==> src/rtl/j1_io_pkg.sv <==
// Shared constants for the j1 I/O controller.
// Address selects, status bit positions and TX FSM states.
package j1_io_pkg;

    localparam logic [1:0] SEL_LED  = 2'd0;
    localparam logic [1:0] SEL_UART = 2'd1;
    localparam logic [1:0] SEL_STAT = 2'd2;
    localparam logic [1:0] SEL_RSVD = 2'd3;

    localparam int ST_TX_READY   = 0;
    localparam int ST_TX_IDLE    = 1;
    localparam int ST_RX_VALID   = 2;
    localparam int ST_RX_OVERRUN = 3;
    localparam int ST_TX_DROP    = 4;

    typedef enum logic [1:0] {
        IDLE  = 2'd0,
        SEND  = 2'd1,
        GUARD = 2'd2
    } tx_state_e;

endpackage

==> src/rtl/j1_io_ctrl_fifo.sv <==
// Small synchronous FIFO, first-word-fall-through.
// Caller guarantees no push when full (unless popping) and no pop when empty.
module io_sync_fifo #(
    parameter int W  = 8,
    parameter int AW = 3
) (
    input  logic         clk,
    input  logic         rst_n,
    input  logic         push,
    input  logic         pop,
    input  logic [W-1:0] din,
    output logic [W-1:0] head,
    output logic         full,
    output logic         empty
);

    localparam int DEPTH = 1 << AW;

    logic [W-1:0] mem_q [DEPTH];
    logic [AW:0]  wr_ptr_q, wr_ptr_d;
    logic [AW:0]  rd_ptr_q, rd_ptr_d;

    // Storage needs no reset; pointers define what is valid.
    always_ff @(posedge clk) begin
        if (push) begin
            mem_q[wr_ptr_q[AW-1:0]] <= din;
        end
    end

    always_comb begin
        wr_ptr_d = wr_ptr_q;
        rd_ptr_d = rd_ptr_q;
        if (push) wr_ptr_d = wr_ptr_q + (AW+1)'(1);
        if (pop)  rd_ptr_d = rd_ptr_q + (AW+1)'(1);
    end

    always_ff @(posedge clk or negedge rst_n) begin
        if (!rst_n) begin
            wr_ptr_q <= '0;
            rd_ptr_q <= '0;
        end else begin
            wr_ptr_q <= wr_ptr_d;
            rd_ptr_q <= rd_ptr_d;
        end
    end

    assign head  = mem_q[rd_ptr_q[AW-1:0]];
    assign empty = (wr_ptr_q == rd_ptr_q);
    assign full  = (wr_ptr_q[AW] != rd_ptr_q[AW]) &&
                   (wr_ptr_q[AW-1:0] == rd_ptr_q[AW-1:0]);

endmodule

==> src/rtl/j1_io_ctrl.sv <==
// j1 I/O controller: LED register, UART RX holding register,
// buffered UART TX with a busy-aware send FSM.
module j1_io_ctrl
    import j1_io_pkg::*;
#(
    parameter int TX_AW = 3,
    parameter int LED_W = 5
) (
    input  logic             clk,
    input  logic             resetq,
    input  logic             io_rd,
    input  logic             io_wr,
    input  logic [15:0]      mem_addr,
    input  logic [15:0]      dout,
    output logic [15:0]      io_din,
    output logic             uart_wr,
    output logic [7:0]       uart_tx_data,
    input  logic             uart_busy,
    input  logic             uart_valid,
    input  logic [7:0]       uart_rx_data,
    output logic             uart_rd,
    output logic [LED_W-1:0] leds
);

    logic [1:0] sel;
    logic       wr_led, wr_data, wr_stat, rd_data;

    tx_state_e  state_q, state_d;
    logic       pop, push, drop;
    logic       fifo_full, fifo_empty;
    logic [7:0] fifo_head;

    logic [LED_W-1:0] leds_q, leds_d;
    logic [7:0]       rx_byte_q, rx_byte_d;
    logic             rx_valid_q, rx_valid_d;
    logic             rx_ovr_q, rx_ovr_d;
    logic             tx_drop_q, tx_drop_d;
    logic             uart_rd_q, uart_rd_d;
    logic             rx_prev_q, rx_prev_d;
    logic             rx_take, rx_accept;

    logic [15:0] status;
    logic        unused_bits;

    assign unused_bits = ^{mem_addr[15:14], mem_addr[11:0], dout[15:8]};

    assign sel     = mem_addr[13:12];
    assign wr_led  = io_wr && (sel == SEL_LED);
    assign wr_data = io_wr && (sel == SEL_UART);
    assign wr_stat = io_wr && (sel == SEL_STAT);
    assign rd_data = io_rd && (sel == SEL_UART);

    // A full FIFO still accepts a byte on the edge that pops the head.
    assign push = wr_data && (!fifo_full || pop);
    assign drop = wr_data && fifo_full && !pop;

    io_sync_fifo #(
        .W  (8),
        .AW (TX_AW)
    ) u_tx_fifo (
        .clk   (clk),
        .rst_n (resetq),
        .push  (push),
        .pop   (pop),
        .din   (dout[7:0]),
        .head  (fifo_head),
        .full  (fifo_full),
        .empty (fifo_empty)
    );

    always_comb begin
        state_d = state_q;
        pop     = 1'b0;
        uart_wr = 1'b0;
        unique case (state_q)
            IDLE: begin
                if (!fifo_empty && !uart_busy) state_d = SEND;
            end
            SEND: begin
                uart_wr = 1'b1;
                pop     = 1'b1;
                state_d = GUARD;
            end
            GUARD: state_d = IDLE;
            default: state_d = IDLE;
        endcase
    end

    assign uart_tx_data = fifo_head;

    // Take a byte once per uart_valid assertion; edge-detect on valid.
    assign rx_take   = uart_valid && !rx_prev_q;
    assign rx_accept = rx_take && (!rx_valid_q || rd_data);

    always_comb begin
        leds_d     = leds_q;
        rx_byte_d  = rx_byte_q;
        rx_valid_d = rx_valid_q;
        rx_ovr_d   = rx_ovr_q;
        tx_drop_d  = tx_drop_q;
        uart_rd_d  = rx_take;
        rx_prev_d  = uart_valid;

        if (wr_led) leds_d = dout[LED_W-1:0];

        if (wr_stat && dout[ST_RX_OVERRUN]) rx_ovr_d  = 1'b0;
        if (wr_stat && dout[ST_TX_DROP])    tx_drop_d = 1'b0;
        if (drop) tx_drop_d = 1'b1;

        if (rx_accept) begin
            rx_byte_d  = uart_rx_data;
            rx_valid_d = 1'b1;
        end else if (rx_take) begin
            rx_ovr_d   = 1'b1;
        end else if (rd_data) begin
            rx_valid_d = 1'b0;
        end
    end

    always_ff @(posedge clk or negedge resetq) begin
        if (!resetq) begin
            state_q    <= IDLE;
            leds_q     <= '0;
            rx_byte_q  <= '0;
            rx_valid_q <= 1'b0;
            rx_ovr_q   <= 1'b0;
            tx_drop_q  <= 1'b0;
            uart_rd_q  <= 1'b0;
            rx_prev_q  <= 1'b0;
        end else begin
            state_q    <= state_d;
            leds_q     <= leds_d;
            rx_byte_q  <= rx_byte_d;
            rx_valid_q <= rx_valid_d;
            rx_ovr_q   <= rx_ovr_d;
            tx_drop_q  <= tx_drop_d;
            uart_rd_q  <= uart_rd_d;
            rx_prev_q  <= rx_prev_d;
        end
    end

    assign uart_rd = uart_rd_q;
    assign leds    = leds_q;

    always_comb begin
        status                = '0;
        status[ST_TX_READY]   = !fifo_full;
        status[ST_TX_IDLE]    = fifo_empty && (state_q == IDLE) && !uart_busy;
        status[ST_RX_VALID]   = rx_valid_q;
        status[ST_RX_OVERRUN] = rx_ovr_q;
        status[ST_TX_DROP]    = tx_drop_q;
    end

    always_comb begin
        io_din = '0;
        unique case (sel)
            SEL_LED:  io_din = 16'(leds_q);
            SEL_UART: io_din = {7'b0, rx_valid_q, rx_byte_q};
            SEL_STAT: io_din = status;
            SEL_RSVD: io_din = '0;
            default:  io_din = '0;
        endcase
    end

endmodule

==> config.mk <==
export PLATFORM = asap7
export DESIGN_NAME = j1_io_ctrl
export DESIGN_NICKNAME = d
export VERILOG_FILES = /design/src/rtl/j1_io_pkg.sv /design/src/rtl/j1_io_ctrl_fifo.sv /design/src/rtl/j1_io_ctrl.sv
export SDC_FILE = /design/constraint.sdc
export NUM_CORES = 1
export LEC_CHECK = 0
export BUFFER_PORTS_ARGS = -buffer_cell BUFx2_ASAP7_75t_R
export CAP_MARGIN = 20
export CORE_MARGIN = 2
export CORE_UTILIZATION = 41
export CORNER = BC
export DETAILED_ROUTE_END_ITERATION = 10
export MAX_ROUTING_LAYER = M5
export SYNTH_ARGS = -nofsm -noshare
export SYNTH_HDL_FRONTEND = slang
export SYNTH_HIERARCHICAL = 1
export SYNTH_MINIMUM_KEEP_SIZE = 0
export SYNTH_SLANG_ARGS = --single-unit
==> constraint.sdc <==
# times in ps, capacitances in fF
create_clock -name clk -period 336 [get_ports clk]
set_input_delay 33.6 -clock clk [delete_from_list [all_inputs] [get_ports clk]]
set_output_delay 33.6 -clock clk [all_outputs]
set_load 0.5 [all_outputs]
After elaboration in Yosys (flattened, before gate mapping)
Memory sizes are Yosys's and may differ from the RTL's.
Cells that the tools add are included.

cells by class
  eq/ne operators = 9
  reduce and logical (&&, ||, !) cells = 28
  multiplexer cells = 14
  add/sub/neg operators = 2

operators by type and width
  kind                   number
  $pmux W16 S4           1
  $logic_and A1 B1 Y1    15
  $mux W1                11
  $add A4 B1 Y4 const B  2
  $logic_not A1 Y1       6
  $eq A2 B1 Y1 const B   2
  $eq A2 B2 Y1 const B   2
  $eq A4 B4 Y1           1
  $logic_not A2 Y1       2
  $pmux W2 S2            1
  $reduce_bool A2 Y1     2
  $eq A3 B3 Y1           1
  $logic_or A1 B1 Y1     2
  $mux W2                1
  $ne A2 B1 Y1 const B   1
  $ne A2 B2 Y1 const B   1
  $reduce_and A2 Y1      1
  $ne A1 B1 Y1           1

storage, ports and cells
  memories kept = 1
  register bits after elaboration = 28
  bits in writable memories = 64

memory list
  name             words  bits a word  read ports  clocked after memory_dff  write ports  line                   source
  u_tx_fifo.mem_q  8      8            1           0                         1            j1_io_ctrl_fifo.sv:19  logic [W-1:0] mem_q [DEPTH];

Logic depth before layout (Yosys ltp)
Gate-level depths: netlist of run 1.

  depth after elaboration = 7
  gate-level depth with buffers = 14

Modules after synthesis
The synthesis of run 1 kept the hierarchy.

modules (own cells, without submodules)
  module        area each (um^2)  cells an instance  times used
  io_sync_fifo  50.636            374                1
  j1_io_ctrl    15.936            112                1

Worst setup path after synthesis of run 1
No wires, ideal clock.

  path kind = reg-to-reg
  start point = reg u_tx_fifo.rd_ptr_q[0]
  end point = mem u_tx_fifo.mem_q[5][5]
  path buffers = 4
  slack = 54.9 ps
  arrival = 266.1 ps
  data required time = 321.0 ps
  period minus slack after synthesis = 281.1 ps
  cell stages (with the launch flop) = 15
  path through = DFFASRHQNx1 -> BUFx12f -> XNOR2x2 -> AND3x1 -> AND2x2 -> INVx1 -> AO21x1 -> AND4x1 -> BUFx6f -> INVx3 -> OR4x1 -> BUFx6f -> BUFx12f -> NAND2x1 -> OA21x2

between the ends
  longest elaborated chain between the ends = 7

ends and longest elaborated chain
  what                           line                   source
  from (decl)                    j1_io_ctrl_fifo.sv:21  logic [AW:0] rd_ptr_q, rd_ptr_d;
  from (signal assigned)         j1_io_ctrl_fifo.sv:43  rd_ptr_q <= rd_ptr_d;
  $eq A3 B3 Y1                   j1_io_ctrl_fifo.sv:50  (wr_ptr_q[AW-1:0] == rd_ptr_q[AW-1:0]);
  $logic_and A1 B1 Y1            j1_io_ctrl_fifo.sv:49  assign full = (wr_ptr_q[AW] != rd_ptr_q[AW]) &&
  named net fifo_full            j1_io_ctrl.sv:30       logic fifo_full, fifo_empty;
  $logic_not A1 Y1               j1_io_ctrl.sv:54       assign push = wr_data && (!fifo_full || pop);
  $logic_or A1 B1 Y1             j1_io_ctrl.sv:54
  $logic_and A1 B1 Y1            j1_io_ctrl.sv:54
  named net push                 j1_io_ctrl.sv:29       logic pop, push, drop;
  $mux W1                        j1_io_ctrl_fifo.sv:25  if (push) begin
  $mux W1 (not written as such)  j1_io_ctrl_fifo.sv:26  mem_q[wr_ptr_q[AW-1:0]] <= din;
  to (decl)                      j1_io_ctrl_fifo.sv:19

The timed path passes the listed nets, and every way through them passes these cells.

Final worst setup path of run 1
  start point = reg u_tx_fifo.rd_ptr_q[0]
  end point = out uart_tx_data[4]

between the ends
  longest elaborated chain between the ends = 1

ends and longest elaborated chain
  what           line              source
  $mem_v2 Z8 W8  n/a
  to (decl)      j1_io_ctrl.sv:17  output logic [7:0] uart_tx_data,

Every way passes these cells.

==> qor.yml, run 1 <==
cts:
  cts.clk_slew.worst_paths_ps: 23
  clockBufferDepth: 2
  insertion_delay_ps: 49
  cts_sinks: 92
  numCtsBuffers: 9
  cts_tree: "built"
  root_buffer: "BUFx4"
  cts_max_level: 3
floorplanning:
  start_util_pct: 42.24
  die_area_um2: 280.3
  dieWidth_um: 16.74
  core_um2: 157.6
  rows: 46
  io-pin-count: 77
  die_y_um: 16.74
power_and_ir_drop:
  cellPowerDensity_nw_per_um2: 28040
  pwr-share-clk_pct: 15.1
  p_leak_nw: 41.36
  sequentialPowerShare_pct: 42.9
  switchingPower_mw: 0.6778
  ir_drop_v: 0.004749
  intPower_mw: 1.385
  switching_share_pct: 32.86
  combPwrFrac_pct: 41.9
synthesis:
  ys_seq_elements: 92
  syn_area_um2: 66.57
  postSynthAreaPerCell_um2: 0.1370
  netlist_instances: 486
  yosys_warnings: 33
  synth_cell_types: 31
  yosysSeqAreaShare_pct: 43.98
setup_path:
  critPathSlowestCell: "DFFASRHQNx1"
  cp_cell_sequence: "BUFx3 -> INVx8 -> NAND2x1 -> OA211x2 -> OR4x1 -> BUFx2"
  worstPathRequired_ps: 302
  end_kind: "primary output"
  max_stage_delay_ps: 47
  critical_path_class: "reg -> out"
  cp_max_fo: 35
  start_kind: "register"
  worstPathArrival_ps: 268
cells_and_area:
  nets: 609
  n_antenna_cell: 0
  final_cell_area_um2: 73.56
  post-route-util_pct: 46.67
  area_delta_synth_final_pct: 10.49
  drive_above_1_share_pct: 31.16
placement:
  place_area_um2: 70.22
  place_worst_setup_slack_ps: 38.42
  portBuffers: 47
  dpl.hpwl_um: 902.9
  routabilityCongestion: 0.5944
drt:
  drc: 0
  num_vias: 4341
  viasPerCell: 6.577
  wl_per_cell_um: 1.959
  firstDrtPassIters: 4
  routed_wl_um: 1293
  drtIter0Drc: 105
  ant_nets: 0
run_status:
  status: "finished, final reports clean"
global_routing:
  grt-ovfl-total: 0
  grt_pass1_wl_um: 2015
  track_usage_pct: 7.318
  grt_pass1_vias: 3944
  grt_max_degree: 36
job:
  maxCapViolCount: 0
timing:
  max_freq_mhz: 3311
  min_period_ps: 302.0
  finalHoldViolations: 0
  fin_ws_ps: 33.98
  final-setup-viol-count: 0
  tns_ps: 0
  slew_violations: 0
  worstMarginPinSlew_ps: 96.03
  rsz0062_at_grt: "false"
  skew_ps: 3.154
  min_period_over_period_pct: 89.89
  slew-limit-headroom_pct: 69.99
min_path:
  min_path_type: "in -> reg"
[worst paths after layout]
path | startpoint | endpoint | slack [ps] | cells past startpoint
setup / recovery | u_tx_fifo/rd_ptr_q[0]$_DFFE_PN0P_ | uart_tx_data[4] | 34 | 6
hold / removal | dout[7] | u_tx_fifo/mem_q[2][7]$_DFFE_PP_ | 5 | 2
setup reg to reg | u_tx_fifo/rd_ptr_q[2]$_DFFE_PN0P_ | u_tx_fifo/mem_q[2][0]$_DFFE_PP_ | 39 | 11
hold reg to reg | tx_drop_q$_DFFE_PN0P_ | tx_drop_q$_DFFE_PN0P_ | 41 | 1
max in group asynchronous | resetq | u_tx_fifo/rd_ptr_q[2]$_DFFE_PN0P_ | 308 | 2
min in group asynchronous | resetq | rx_byte_q[0]$_DFFE_PN0P_ | 7 | 2
[repair_timing]
action                                 4_1_cts  5_1_grt
setup buffers                                0        0
hold buffers                                12        0
resized for setup                            0        0
endpoints found under the hold margin       40        0
[cell families (layout without fill, tap and decap cells)]
family          count (synthesis)  count (layout)  share of synthesized area, %
simple gates                  162             162                         22.05
compound gates                125             125                         19.45
buf+inv                        93             143                         11.67
other cells                     3              35                        0.1971
flops                          92              92                         43.98
xor+xnor                       11              11                         2.650
[placed cells by master, fill, tap and decap left out, types with 2 or more instances in the layout]
| cell type | instances |
|---|---|
| DFFHQNx1 | 64 |
| NOR2x1 | 63 |
| BUFx2 | 59 |
| AO21x1 | 55 |
| NAND2x1 | 52 |
| INVx1 | 49 |
| OA211x2 | 33 |
| DFFASRHQNx1 | 28 |
| TIEHIx1 | 28 |
| OA21x2 | 22 |
| OR4x1 | 15 |
| AND2x2 | 13 |
| XNOR2x2 | 10 |
| BUFx3 | 10 |
| BUFx4 | 9 |
| AND4x1 | 8 |
| AO32x1 | 8 |
| TIELOx1 | 7 |
| OAI22x1 | 6 |
| AND3x1 | 5 |
| INVx2 | 4 |
| BUFx6f | 3 |
| OR3x1 | 2 |
| INVx5 | 2 |
| BUFx12 | 2 |
[metrics by stage]
stage          power [mW]  hold slack [ps]  instances
5_1_grt             2.138            1.446        660
3_5_place_dp        1.769            38.08        632
4_1_cts             2.076            3.214        660
6_report            2.063            4.978        660
3_3_place_gp        1.761            38.05        632
2_1_floorplan       1.674            16.70        518
[critical path: cells and delay by family, from the launching register on]
family          cells  cell delay (ps)
buf+inv             3               89
simple gates        2               37
flops               1               47
compound gates      1               28
[registers in the layout (all words and copies together), names as in the netlist]
signal / flops
u_tx_fifo/mem_q: 64
rx_byte_q: 8
leds: 5
u_tx_fifo/rd_ptr_q: 4
u_tx_fifo/wr_ptr_q: 4
state_q: 2
rx_ovr_q: 1
rx_prev_q: 1
rx_valid_q: 1
tx_drop_q: 1
uart_rd: 1
[routing by layer]
layer	vias up	routed length, um	track usage [%]
M2	2378	527	12.33
M6	0	0	-
M7	-	0	-
M4	40	109	2.192
M3	200	616	10.99
M1	1723	-	-
M5	0	39	1.902
[cell usage after synthesis, drive strengths merged]
library cell | number | area [um^2]
TIELO | 1 | 0.04374
AO31 | 1 | 0.2333
AND4 | 8 | 0.8165
AO32 | 8 | 0.9331
AO21 | 55 | 4.811
OA21 | 22 | 2.245
OR4 | 16 | 1.648
BUF | 38 | 5.176
XOR2 | 1 | 0.1604
OAI22 | 6 | 0.8748
DFFHQN | 64 | 18.66
OA211 | 33 | 3.849
AND5 | 1 | 0.1166
OR3 | 2 | 0.1750
AND2 | 13 | 1.137
DFFASRHQN | 28 | 10.61
NAND2 | 53 | 4.695
NOR2 | 64 | 5.657
XNOR2 | 10 | 1.604
AND3 | 5 | 0.4374
INV | 55 | 2.595
TIEHI | 2 | 0.08748
[power groups by stage]
stage	Sequential [mW]	Clock, mW	Combinational [mW]
after floorplan	0.889	0	0.785
after global placement	0.901	0	0.860
after detailed placement	0.903	0	0.866
after CTS	0.887	0.317	0.873
after global routing	0.898	0.329	0.911
final	0.886	0.312	0.865
[area by class of cell]
type                       instances  area (um^2)
tie                               35        1.531
clock inverter                     4       0.6415
timing repair buffer              72        5.613
tap                               92        2.683
inverter                          55        2.595
fill                             784        84.05
multi-input combinational        298        29.39
sequential                        92        29.28
clock buffer                      12        1.823
(Power assumes the default switching activity.)
==> run 2: changes to the inputs <==
--- a/config.mk
+++ b/config.mk
@@ -5,11 +5,13 @@
 export SDC_FILE = /design/constraint.sdc
 export NUM_CORES = 1
 export LEC_CHECK = 0
+export ABC_AREA = 1
 export BUFFER_PORTS_ARGS = -buffer_cell BUFx2_ASAP7_75t_R
 export CAP_MARGIN = 20
 export CORE_MARGIN = 2
 export CORE_UTILIZATION = 41
 export CORNER = BC
+export CTS_CLUSTER_DIAMETER = 10
 export DETAILED_ROUTE_END_ITERATION = 10
 export MAX_ROUTING_LAYER = M5
 export SYNTH_ARGS = -nofsm -noshare
==> qor.yml, run 2 <==
cells_and_area:
  n_antenna_cell: 0  # unchanged
  final_cell_mix: "91 x INVx1, 90 x NAND2x1, 69 x NOR2x1"  # was 64 x DFFHQNx1, 63 x NOR2x1, 59 x BUFx2
  area_delta_synth_final_pct: 11.59  # was 10.49%
  final_cell_area_um2: 81.55  # was 73.56 um^2
  nets: 712  # was 609
  layout_commonest_cell: "INVx1"  # was DFFHQNx1
  largest_reg_flops: 64  # unchanged
  drive_above_1_share_pct: 22.35  # was 31.16%
timing:
  skew_ps: 3.301  # was 3.154 ps
  max_freq_mhz: 3397  # was 3311 MHz
  hold_slack_ps: 5.888  # was 4.978 ps
  finalHoldViolations: 0  # unchanged
  final-setup-viol-count: 0  # unchanged
  slew-limit-headroom_pct: 67.85  # was 69.99%
  fin_ws_ps: 41.62  # was 33.98 ps
  worstMarginPinSlew_ps: 102.9  # was 96.03 ps
  min_period_over_period_pct: 87.61  # was 89.89%
  rsz0062_at_grt: "false"  # unchanged
  min_period_ps: 294.4  # was 302.0 ps
  tns_ps: 0  # unchanged
  slew_violations: 0  # unchanged
cts:
  cts_sinks: 92  # unchanged
  cts_max_level: 3  # unchanged
  clockBufferDepth: 2  # unchanged
  insertion_delay_ps: 49  # about the same
  cts_tree: "built"  # unchanged
  root_buffer: "BUFx4"  # unchanged
  numCtsBuffers: 9  # unchanged
  cts.clk_slew.worst_paths_ps: 22  # was 23 ps
  postCtsSetupRepairBufs: 0  # unchanged
job:
  maxCapViolCount: 0  # unchanged
drt:
  routed_wl_um: 1349  # was 1293 um
  num_vias: 4579  # was 4341
  ant_nets: 0  # unchanged
  viasPerCell: 5.970  # was 6.577
  firstDrtPassIters: 2  # was 4
  drc: 0  # unchanged
  drtIter0Drc: 92  # was 105
  wl_per_cell_um: 1.759  # was 1.959 um
synthesis:
  netlist_instances: 577  # was 486
  synthTopCellsByCount: "91 x INVx1, 90 x NAND2x1, 69 x NOR2x1, 64 x DFFHQNx1, 55 x AO21x1"  # was 64 x DFFHQNx1, 63 x NOR2x1, 55 x AO21x1, 52 x NAND2x1, 49 x INVx1
  synth_area_leaders: "DFFHQNx1 26%, DFFASRHQNx1 15%, NAND2x1 11%, NOR2x1 8.3%, AO21x1 6.6%"  # was DFFHQNx1 28%, DFFASRHQNx1 16%, NOR2x1 8.3%, AO21x1 7.2%, NAND2x1 6.8%
  synth_cell_types: 32  # was 31
  yosysSeqAreaShare_pct: 40.06  # was 43.98%
  async_reset_ff_share_pct: 30.43  # unchanged
  synth.largest_area_cell: "DFFHQNx1"  # unchanged
  syn_area_um2: 73.08  # was 66.57 um^2
  ys_seq_elements: 92  # unchanged
  synth_most_common_cell: "INVx1"  # was DFFHQNx1
  synth_top_area_share_pct: 25.54  # was 28.03%
  synth_ff_type: "DFFHQNx1"  # unchanged
  postSynthAreaPerCell_um2: 0.1266  # was 0.1370 um^2
  yosys_warnings: 33  # unchanged
global_routing:
  track_usage_pct: 7.300  # was 7.318%
  grt_max_degree: 36  # unchanged
  grt_pass1_vias: 4399  # was 3944
  grt-ovfl-total: 0  # unchanged
  grt_pass1_wl_um: 2169  # was 2015 um
setup_path:
  cp-startpoint: "u_tx_fifo/rd_ptr_q[1]$_DFFE_PN0P_"  # was u_tx_fifo/rd_ptr_q[0]$_DFFE_PN0P_
  start_kind: "register"  # unchanged
  max_stage_delay_ps: 47  # about the same
  worstPathRequired_ps: 302  # about the same
  critical_path_class: "reg -> out"  # unchanged
  cp_common_cell: "BUFx3"
  worstPathArrival_ps: 261  # was 268 ps
  end_kind: "primary output"  # unchanged
  cp_cell_sequence: "BUFx3 -> INVx1 -> BUFx3 -> AOI21x1 -> OAI21x1 -> NAND2x1 -> BUFx2"  # was BUFx3 -> INVx8 -> NAND2x1 -> OA211x2 -> OR4x1 -> BUFx2
  crit_family: "buffers and inverters"  # unchanged
  crit_buf_inv: 4  # was 3
  cp_max_fo: 20  # was 35
  critPathSlowestCell: "DFFASRHQNx1"  # unchanged
  timing.rr.start: "u_tx_fifo/wr_ptr_q[1]$_DFFE_PN0P_"  # was u_tx_fifo/rd_ptr_q[2]$_DFFE_PN0P_
floorplanning:
  core_um2: 172.2  # was 157.6 um^2
  io-pin-count: 77  # unchanged
  die_y_um: 17.35  # was 16.74 um
  start_util_pct: 42.45  # was 42.24%
  die_area_um2: 301.0  # was 280.3 um^2
  rows: 48  # was 46
  dieWidth_um: 17.35  # was 16.74 um
placement:
  place_worst_setup_slack_ps: 61.03  # was 38.42 ps
  place_area_um2: 78.38  # was 70.22 um^2
  dpl.hpwl_um: 996.9  # was 902.9 um
  routabilityCongestion: 0.5849  # was 0.5944
  portBuffers: 47  # unchanged
run_status:
  status: "finished, final reports clean"  # unchanged
min_path:
  hp-start: "uart_busy"  # was dout[7]
  min_path_type: "in -> reg"  # unchanged
power_and_ir_drop:
  p_leak_nw: 44.77  # was 41.36 nW
  ir_drop_v: 0.004120  # was 0.004749 V
  cellPowerDensity_nw_per_um2: 24190  # was 28040 nW/um^2
run 2: changes by cell type in the layout (fill, tap and decap cells not counted), moves of 10 or more:
| cell | change |
|---|---|
| INVx1 | +42 |
| OAI21x1 | +39 |
| NAND2x1 | +38 |
| OA211x2 | -33 |
| AOI21x1 | +32 |
| NAND2x2 | +18 |
| OA21x2 | -18 |
| OR4x1 | -14 |
| AND2x2 | -10 |
run 2: layout make-up:
type                    count  area, um^2
multi-input cells         355       36.17
flip-flops and latches     92       29.28
clock buffers              13       1.458
inverters                  99       4.505
clock inverters             3      0.2479
tie cells                  35       1.531
fillers                   953       90.61
well taps                  96       2.799
repair buffers             74       5.555
run 2: path summary, 6_finish.rpt:
kind / to / slack [ps] / depth (start not counted)
worst max-delay path: uart_tx_data[1] / 42 / 7
worst min-delay path: state_q[0]$_DFFE_PN0P_ / 6 / 3
worst max register to register: u_tx_fifo/mem_q[6][5]$_DFFE_PP_ / 61 / 10
worst min register to register: u_tx_fifo/mem_q[7][4]$_DFFE_PP_ / 35 / 1
max in group asynchronous: u_tx_fifo/rd_ptr_q[3]$_DFFE_PN0P_ / 306 / 2
min in group asynchronous: rx_byte_q[6]$_DFFE_PN0P_ / 9 / 2
run 2: stage by stage:
stage	power [mW]	std cells	utilization, %
floorplan	1.607	609	-
global placement	1.730	731	45.53
detailed placement	1.740	731	45.53
CTS	1.988	765	47.28
global route	2.051	767	47.37
finish	1.972	767	47.37
run 2: power breakdown:
part / switching [mW] / internal (mW) / total, mW / leakage, nW
clock: 0.147 / 0.108 / 0.255 / 1.31
sequential: 0.0848 / 0.706 / 0.791 / 13.4
combinational: 0.546 / 0.381 / 0.927 / 30.1
total: 0.777 / 1.19 / 1.97 / 44.8
run 2: logic make-up (layout without fill, tap and decap cells):
group	count (synthesis)	in the layout	share of synthesized area, %
flops	92	92	40.06
compound gates	140	140	20.11
buf+inv	127	189	10.26
simple gates	204	204	26.98
xor+xnor	11	11	2.414
other cells	3	35	0.1796
run 2: timing repair:
item / 4_1_cts / 5_1_grt
hold buffers: 18 / 2
resized for setup: 0 / 0
endpoints found under the hold margin: 46 / 2
run 2: layer usage:
layer	routed length, um	share of wire, %	GRT usage [%]
M2	592	44	13.23
M3	618	46	10.41
M4	88	6.5	1.734
M5	49	3.6	2.054
M6	0	0	-
M7	0	0	-
run 2: worst register-to-register path, stage by stage, from the launching register on:
cell and delay, ps:
DFFASRHQNx1 68, XOR2x2 29, OR3x1 26, NOR2x1 14, INVx1 11, OA21x2 26, INVx2 12, NOR2x2 15
NAND2x2 35, NOR2x1 19, AO21x2 19
==> run 3: changes to the inputs <==
==> constraint.sdc (replaced) <==
# times in ps, capacitances in fF
create_clock -name clk -period 336 [get_ports clk]
set_input_delay 50.4 -clock clk [delete_from_list [all_inputs] [get_ports clk]]
set_output_delay 50.4 -clock clk [all_outputs]
set_load 0.5 [all_outputs]
==> qor.yml, run 3 (synthesis gave the netlist of run 2 again) <==
run_status:
  status: "finished, final reports clean"  # unchanged
global_routing:
  grt-ovfl-total: 0  # unchanged
  track_usage_pct: 7.371  # was 7.300%
  grt_pass1_vias: 4286  # was 4399
  grt_pass1_wl_um: 2191  # was 2169 um
  grt_max_degree: 33  # was 36
setup_path:
  start_kind: "register"  # unchanged
  worstPathArrival_ps: 247  # was 261 ps
  cp_max_fo: 32  # was 20
  end_kind: "primary output"  # unchanged
  worstPathRequired_ps: 286  # was 302 ps
  critical_path_class: "reg -> out"  # unchanged
placement:
  routabilityCongestion: 0.5708  # was 0.5849
  dp.cells: 730  # was 731
  portBuffers: 47  # unchanged
  dpl.hpwl_um: 994.3  # was 996.9 um
  place_area_um2: 78.24  # was 78.38 um^2
  place_worst_setup_slack_ps: 60.43  # was 61.03 ps
cts:
  numCtsBuffers: 9  # unchanged
  clockBufferDepth: 2  # unchanged
  postCtsSetupRepairBufs: 0  # unchanged
  cts_tree: "built"  # unchanged
  cts.clk_slew.worst_paths_ps: 20  # was 22 ps
  cts_sinks: 92  # unchanged
  insertion_delay_ps: 48  # was 49 ps
  cts_max_level: 3  # unchanged
  root_buffer: "BUFx4"  # unchanged
drt:
  m3_length_um: 627  # was 618 um
  num_vias: 4538  # was 4579
  drtIter0Drc: 57  # was 92
  ant_nets: 0  # unchanged
  drc: 0  # unchanged
  top_layer: "M5"  # unchanged
  viasPerCell: 6.091  # was 5.970
  wl_per_cell_um: 1.817  # was 1.759 um
  routed_wl_um: 1354  # was 1349 um
  firstDrtPassIters: 3  # was 2
  wl_m2_um: 595  # was 592 um
  wl_m4_um: 85  # was 88 um
cells_and_area:
  fin_cells: 745  # was 767
  drive_above_1_share_pct: 19.72  # was 22.35%
  area_delta_synth_final_pct: 9.238  # was 11.59%
  layout_commonest_cell: "INVx1"  # unchanged
  nets: 692  # was 712
  n_antenna_cell: 0  # unchanged
  final_cell_mix: "91 x INVx1, 90 x NAND2x1, 69 x NOR2x1"  # unchanged
  post-route-util_pct: 46.37  # was 47.37%
  final_cell_area_um2: 79.83  # was 81.55 um^2
  largest_reg_flops: 64  # unchanged
timing:
  slew-limit-headroom_pct: 56.84  # was 67.85%
  tns_ps: 0  # unchanged
  min_period_over_period_pct: 88.49  # was 87.61%
  rsz0062_at_grt: "false"  # unchanged
  worstMarginPinSlew_ps: 138.1  # was 102.9 ps
  max_freq_mhz: 3363  # was 3397 MHz
  skew_ps: 2.937  # was 3.301 ps
  min_period_ps: 297.3  # was 294.4 ps
  finalHoldViolations: 0  # unchanged
  hold_slack_ps: 10.33  # was 5.888 ps
  final-setup-viol-count: 0  # unchanged
  fin_ws_ps: 38.66  # was 41.62 ps
  slew_violations: 0  # unchanged
power_and_ir_drop:
  p_leak_nw: 43.67  # was 44.77 nW
  power_mw: 1.948  # was 1.972 mW
  ir_drop_v: 0.005555  # was 0.004120 V
  cellPowerDensity_nw_per_um2: 24400  # was 24190 nW/um^2
floorplanning:
  start_util_pct: 42.45  # unchanged
  die_y_um: 17.35  # unchanged
  rows: 48  # unchanged
  io-pin-count: 77  # unchanged
  die_area_um2: 301.0  # unchanged
  dieWidth_um: 17.35  # unchanged
  core_um2: 172.2  # unchanged
job:
  maxCapViolCount: 0  # unchanged
min_path:
  min_path_type: "in -> reg"  # unchanged
[run 3: worst paths after layout]
kind / slack, ps / cells after the start / startpoint / end
max reg2reg: 64 / 10 / u_tx_fifo/wr_ptr_q[1]$_DFFE_PN0P_ / u_tx_fifo/mem_q[6][6]$_DFFE_PP_
max in group asynchronous: 302 / 1 / resetq / u_tx_fifo/wr_ptr_q[1]$_DFFE_PN0P_
min in group asynchronous: 13 / 1 / resetq / rx_byte_q[6]$_DFFE_PN0P_
min reg2reg: 35 / 1 / u_tx_fifo/mem_q[7][5]$_DFFE_PP_ / u_tx_fifo/mem_q[7][5]$_DFFE_PP_
max: 39 / 6 / u_tx_fifo/rd_ptr_q[0]$_DFFE_PN0P_ / uart_tx_data[2]
min: 10 / 2 / uart_busy / state_q[0]$_DFFE_PN0P_
[run 3: power breakdown]
group	internal, mW	switching [mW]	total [mW]
Combinational	0.374	0.542	0.916
Sequential	0.706	0.0857	0.792
Clock	0.101	0.139	0.240
Total	1.18	0.766	1.95
[run 3: repair_timing]
action                    4_1_cts  5_1_grt
hold endpoints to repair        1        0
hold buffers                    1        0
gates resized for setup         0        0
[run 3: per-layer routing]
layer / global-route usage, % / up-vias
M6: - / 0
M7: - / -
M5: 1.854 / 0
M1: - / 1864
M3: 10.59 / 144
M4: 1.954 / 44
M2: 13.27 / 2486
[run 3: layout make-up]
| type | instances | area, um^2 |
|---|---|---|
| Multi-Input combinational cell | 355 | 36.17 |
| Fill cell | 912 | 92.34 |
| Timing Repair Buffer | 54 | 4.024 |
| Clock inverter | 2 | 0.1312 |
| Tie cell | 35 | 1.531 |
| Sequential cell | 92 | 29.28 |
| Clock buffer | 12 | 1.385 |
| Inverter | 99 | 4.505 |
| Tap cell | 96 | 2.799 |
[run 3: critical path, cell delays in order, from the launching register on]
cell and delay, ps:
DFFASRHQNx1 55, INVx2 57, NAND2x1 30, AOI21x1 12, OAI21x1 14, NAND2x1 8
BUFx2 14
